### config.mk
export PLATFORM = asap7
export DESIGN_NAME = dot_product_ctrl
export DESIGN_NICKNAME = d
export VERILOG_FILES = /design/src/rtl/dot_product_ctrl.sv
export SDC_FILE = /design/constraint.sdc
export NUM_CORES = 1
export LEC_CHECK = 0
export ABC_AREA = 1
export BUFFER_PORTS_ARGS = -buffer_cell BUFx2_ASAP7_75t_R
export CAP_MARGIN = 20
export CORE_ASPECT_RATIO = 1.5
export CORE_MARGIN = 1
export CORE_UTILIZATION = 25
export CORNER = BC
export CTS_CLUSTER_DIAMETER = 10
export CTS_CLUSTER_SIZE = 28
export DETAILED_ROUTE_END_ITERATION = 10
export PLACE_DENSITY_LB_ADDON = 0.1
export SKIP_LAST_GASP = 1
export SYNTH_ARGS = -nofsm -noshare
export SYNTH_HDL_FRONTEND = slang
export SYNTH_SLANG_ARGS = --single-unit
### constraint.sdc
# times in ps, capacitances in fF
create_clock -name clk -period 413 [get_ports clk]
set_input_delay 41.3 -clock clk [delete_from_list [all_inputs] [get_ports clk]]
set_output_delay 41.3 -clock clk [all_outputs]
set_load 1 [all_outputs]
### src/rtl/dot_product_ctrl.sv
// dot_product_ctrl: sequencer for the dot-product datapath.
// Walks memories A and B through VETOR_WIDTH consecutive addresses.
// Both memories have a one-cycle registered read.
// Accumulates a_data*b_data and offers the sum on a valid/ready port.
// Optional feature macro: DOTP_BASE_ADDR_EN. When it is defined, the
// base_addr port exists and sets the first read address, wrapping past
// the top of memory. When it is undefined, reads start at address 0.
module dot_product_ctrl #(
   parameter int DATA_WIDTH  = 8,
   parameter int VETOR_WIDTH = 4,
   parameter int DEPTH       = VETOR_WIDTH * DATA_WIDTH,
   parameter int ADDR_WIDTH  = $clog2(DEPTH),
   parameter int ACC_WIDTH   = 2 * DATA_WIDTH + $clog2(VETOR_WIDTH)
) (
   input  logic                  clk,
   input  logic                  rst,
   input  logic                  start,
   output logic                  busy,
   output logic                  rd_en,
   output logic [ADDR_WIDTH-1:0] rd_addr,
   input  logic [DATA_WIDTH-1:0] a_data,
   input  logic [DATA_WIDTH-1:0] b_data,
   output logic [ACC_WIDTH-1:0]  result,
   output logic                  result_valid,
   input  logic                  result_ready
`ifdef DOTP_BASE_ADDR_EN
   ,
   input  logic [ADDR_WIDTH-1:0] base_addr
`endif
);

   localparam int CNT_W = (VETOR_WIDTH > 1) ? $clog2(VETOR_WIDTH) : 1;
   localparam logic [CNT_W-1:0] LAST = CNT_W'(VETOR_WIDTH - 1);

   typedef enum logic [1:0] {IDLE, READ, DRAIN, DONE} state_t;

   state_t                state_q, state_d;
   logic [CNT_W-1:0]      cnt_q, cnt_d;
   logic                  rd_en_q, rd_en_d;
   logic [ADDR_WIDTH-1:0] rd_addr_q, rd_addr_d;
   logic                  rd_vld_q, rd_vld_d;   // rd_en delayed to line up with returning data
   logic [ACC_WIDTH-1:0]  acc_q, acc_d;
   logic                  res_vld_q, res_vld_d;
   logic                  busy_q, busy_d;
   logic [ADDR_WIDTH-1:0] base;
   logic [ACC_WIDTH-1:0]  prod;

`ifdef DOTP_BASE_ADDR_EN
   assign base = base_addr;
`else
   assign base = '0;
`endif

   // The product is computed at full accumulator width, so it can never overflow.
   assign prod = ACC_WIDTH'(a_data) * ACC_WIDTH'(b_data);

   // This block computes the next state, the read sequencing and the accumulation.
   always_comb begin
      state_d   = state_q;
      cnt_d     = cnt_q;
      rd_en_d   = rd_en_q;
      rd_addr_d = rd_addr_q;
      rd_vld_d  = rd_en_q;
      acc_d     = acc_q;
      res_vld_d = res_vld_q;
      if (rd_vld_q) acc_d = acc_q + prod;
      case (state_q)
         IDLE: if (start) begin
            state_d   = READ;
            cnt_d     = '0;
            rd_en_d   = 1'b1;
            rd_addr_d = base;
            acc_d     = '0;
            rd_vld_d  = 1'b0;
         end
         READ: if (cnt_q == LAST) begin
            state_d = DRAIN;
            rd_en_d = 1'b0;
         end else begin
            cnt_d     = cnt_q + CNT_W'(1);
            rd_addr_d = rd_addr_q + ADDR_WIDTH'(1);   // modulo 2^ADDR_WIDTH
         end
         DRAIN: begin
            // The last element pair is added at the end of this cycle.
            state_d   = DONE;
            res_vld_d = 1'b1;
         end
         DONE: if (result_ready) begin
            state_d   = IDLE;
            res_vld_d = 1'b0;
         end
         default: state_d = IDLE;
      endcase
      busy_d = (state_d != IDLE);
   end

   // These are the state and registered-output flops. Reset discards any operation in flight.
   always_ff @(posedge clk or posedge rst) begin
      if (rst) begin
         state_q   <= IDLE;
         cnt_q     <= '0;
         rd_en_q   <= 1'b0;
         rd_addr_q <= '0;
         rd_vld_q  <= 1'b0;
         acc_q     <= '0;
         res_vld_q <= 1'b0;
         busy_q    <= 1'b0;
      end else begin
         state_q   <= state_d;
         cnt_q     <= cnt_d;
         rd_en_q   <= rd_en_d;
         rd_addr_q <= rd_addr_d;
         rd_vld_q  <= rd_vld_d;
         acc_q     <= acc_d;
         res_vld_q <= res_vld_d;
         busy_q    <= busy_d;
      end
   end

   assign busy         = busy_q;
   assign rd_en        = rd_en_q;
   assign rd_addr      = rd_addr_q;
   assign result       = acc_q;
   assign result_valid = res_vld_q;

endmodule

==> results.yml <==
outcome:
  status: "completed"
pwr:
  power.total_mw: 2.200
  seq_power_share_pct: 12.4
  intPower_mw: 1.234
  p_sw_uw: 966.3
  power.density_mw_per_mm2: 31070
  p_leak_nw: 43.58
  combPwrFrac_pct: 83.0
  power_switching_share_pct: 43.92
  pwr-share-clk_pct: 4.5
  vdd_drop_max_mv: 6.315
placed_design:
  numPortBuffers: 45
  place_inst: 728
  gp_congestion: 0.5215
  hpwl_um: 1098
  dpl_cell_area_um2: 69.55
  place_ws_ps: -43.02
clock_network:
  cts_tree: "built"
  cts.hold.buffers_added: 0
  clock_latency_ps: 41
  clk_pin_slew_ps: 16
  cts_num_sinks: 31
  cts-root-buf: "BUFx4"
  cts.htree.levels: 2
  clk_path_buf_depth: 2
  cts_buffers: 5
sta:
  fin_skew_ps: 2.016
  slew_headroom_pct: 37.66
  worst_slack_ps: 10.58
  timing.fmax_mhz: 2485
  min_period_ps: 402.4
  grt_setup_unrepaired: "true"
  hold_viol: 0
  final-max-slew-violation-count: 0
  fin_hold_ws_ps: 16.57
  period_share_pct: 97.44
  setup-violations-final: 0
  tightest_slew_ps: 199.5
worst_setup_path:
  path_class: "reg2reg"
  end_kind: "flop"
  cp.arrival_ps: 429
  path_max_fanout: 3
  critical_path_required_ps: 440
  start_kind: "flop"
yosys:
  synth-seq-area-share_pct: 20.60
  synth_top_area_share_pct: 20.60
  syn_area_um2: 57.04
  synth_seq_cells: 31
  synth.area.top_cells: "DFFASRHQNx1, FAx1, XOR2x2"
  synth_xor_area_share_pct: 11.55
  synth_fa_ha_area_share_pct: 17.28
  syn_inst: 479
  ys_types: 29
  synth_top_cell_by_area: "DFFASRHQNx1"
  synth_compound_area_share_pct: 15.39
  synth_async_sr_flop_share_pct: 100.0
  synth-simple-area-share_pct: 24.00
  synth_top_flop_cell: "DFFASRHQNx1"
  ys_warn_count: 1
  synth_comb_area_leader: "simple AND/OR/NAND/NOR gates"
  avgSynthCellArea_um2: 0.1191
hold_path:
  worstHoldPathType: "in2reg"
finish:
  seqCellArea_um2: 11.75
  final_cell_area_um2: 70.83
  nets: 669
  stdcell_count: 739
  n_antenna_cell: 0
  layout-drive-gt1-share_pct: 40.46
  multi_input_area_um2: 39.40
  fillers: 1199
  syn_to_final_growth_pct: 24.18
detailed_routing:
  drt_iter0_markers: 52
  first_pass_iters: 2
  via_per_inst: 5.413
  ant_nets: 0
  via_count: 4000
  wl_per_cell_um: 1.720
  drc: 0
  wl_um: 1271
die:
  start_util_pct: 25.34
  dieArea_um2: 293.8
  die_h_um: 20.50
  core_area_um2: 225.1
  placementRows: 68
  ios: 46
  die_w_um: 14.33
global_routing:
  grt_usage_pct: 5.506
  grt-ovfl-total: 0
  grt_pass1_vias: 4229
  grt_pass1_wl_um: 2057
  grt_max_degree: 32
job:
  drv_cap: 0
placed cells by master, fill, tap and decap left out, drive strengths merged:
cell type  count
AO32           4
OA21           9
AND3           8
INV          107
OA211          6
AND2          54
FA            47
AOI21         18
XNOR2          5
DFFASRHQN     31
TIEHI         31
BUF          113
MAJ            2
XOR2          36
NAND2         43
OR2            2
NOR2          32
OR3            1
NOR3           2
AO21          35
AO22           1
OAI21         12
NAND3          4
power by group through the flow:
| stage | logic [mW] | registers [mW] | clock network [mW] |
|---|---|---|---|
| after floorplan | 1.45 | 0.257 | 0 |
| after global placement | 1.82 | 0.279 | 0 |
| after detailed placement | 1.82 | 0.279 | 0 |
| after CTS | 1.83 | 0.276 | 0.103 |
| after global routing | 1.93 | 0.280 | 0.105 |
| final | 1.83 | 0.274 | 0.0999 |
synthesized netlist by cell type (4+ instances only):
cell type    instances
OA21x2               9
DFFASRHQNx1         31
NAND2x1             40
BUFx2               17
INVx1              105
XNOR2x2              4
NOR2x1              29
AND2x2              54
AO32x1               4
AO21x1              35
AND3x1               8
XOR2x2              36
AOI21x1             18
OA211x2              6
OAI21x1             12
FAx1                47
registers in the layout, indices dropped and copies added (netlist names):
| name | count |
|---|---|
| rd_vld_q | 1 |
| state_q | 2 |
| busy | 1 |
| result_valid | 1 |
| cnt_q | 2 |
| rd_en | 1 |
| result | 18 |
| rd_addr | 5 |
stage by stage:
| step | util (%) | TNS, ps |
|---|---|---|
| final | 31.47 | 0 |
| after floorplan | - | 0 |
| after global placement | 30.90 | -332.2 |
| after detailed placement | 30.90 | -310.7 |
| after CTS | 31.38 | 0 |
| after global routing | 31.47 | -37.29 |
metal layers:
layer / wire length, µm / up-vias / global-route usage [%]
M5: 32 / 0 / 1.081
M6: 0 / 0 / 0
M4: 31 / 31 / 0.7856
M3: 764 / 95 / 14.00
M1: - / 1545 / -
M2: 443 / 2329 / 10.26
M7: 0 / - / 0
worst paths after layout:
path | depth (start not counted) | endpoint | startpoint | slack, ps
worst min-delay path | 3 | result_valid | result_ready | 17
worst max register to register | 14 | result[15] | result[4] | 11
max in group asynchronous | 2 | result[4] | rst | 334
min in group asynchronous | 2 | rd_addr[2] | rst | 50
worst min register to register | 1 | rd_vld_q | rd_en | 41
worst max-delay path | 14 | result[15] | result[4] | 11
critical path: stages, from the launching register on:
cell and delay [ps]:
DFFASRHQNx1 51, FAx1 42, INVx1 14, FAx1 42
XOR2x2 32, XOR2x2 21, FAx1 23, FAx1 22
INVx1 23, FAx1 23, AO21x1 25, AO21x2 23
AO21x1 17, XOR2x2 19, AOI21x1 8
area by class of cell:
class	instances	share of cell area, %
clock buffer	7	1.297
clock inverter	1	0.1029
inverter	106	6.587
multi-input combinational	321	55.62
sequential	31	16.59
tap	136	5.599
tie	31	1.914
timing repair buffer	106	12.29
cell families after synthesis:
| family | after synthesis |
|---|---|
| AOI/OAI and AO/OA | 85 |
| xor gates and xnor gates | 41 |
| adders and majority gates | 49 |
| buffers and inverters | 126 |
| DFF | 31 |
| other | 1 |
| and+or+nand+nor | 146 |
timing repair:
action | 4_1_cts | 5_1_grt
cloned | 0 | 0
resized for setup | 0 | 2
pin swaps | 4 | 6
endpoints found under the setup margin | 5 | 7
setup buffers | 1 | 2
Note: power is estimated with default switching activity, not from simulation.
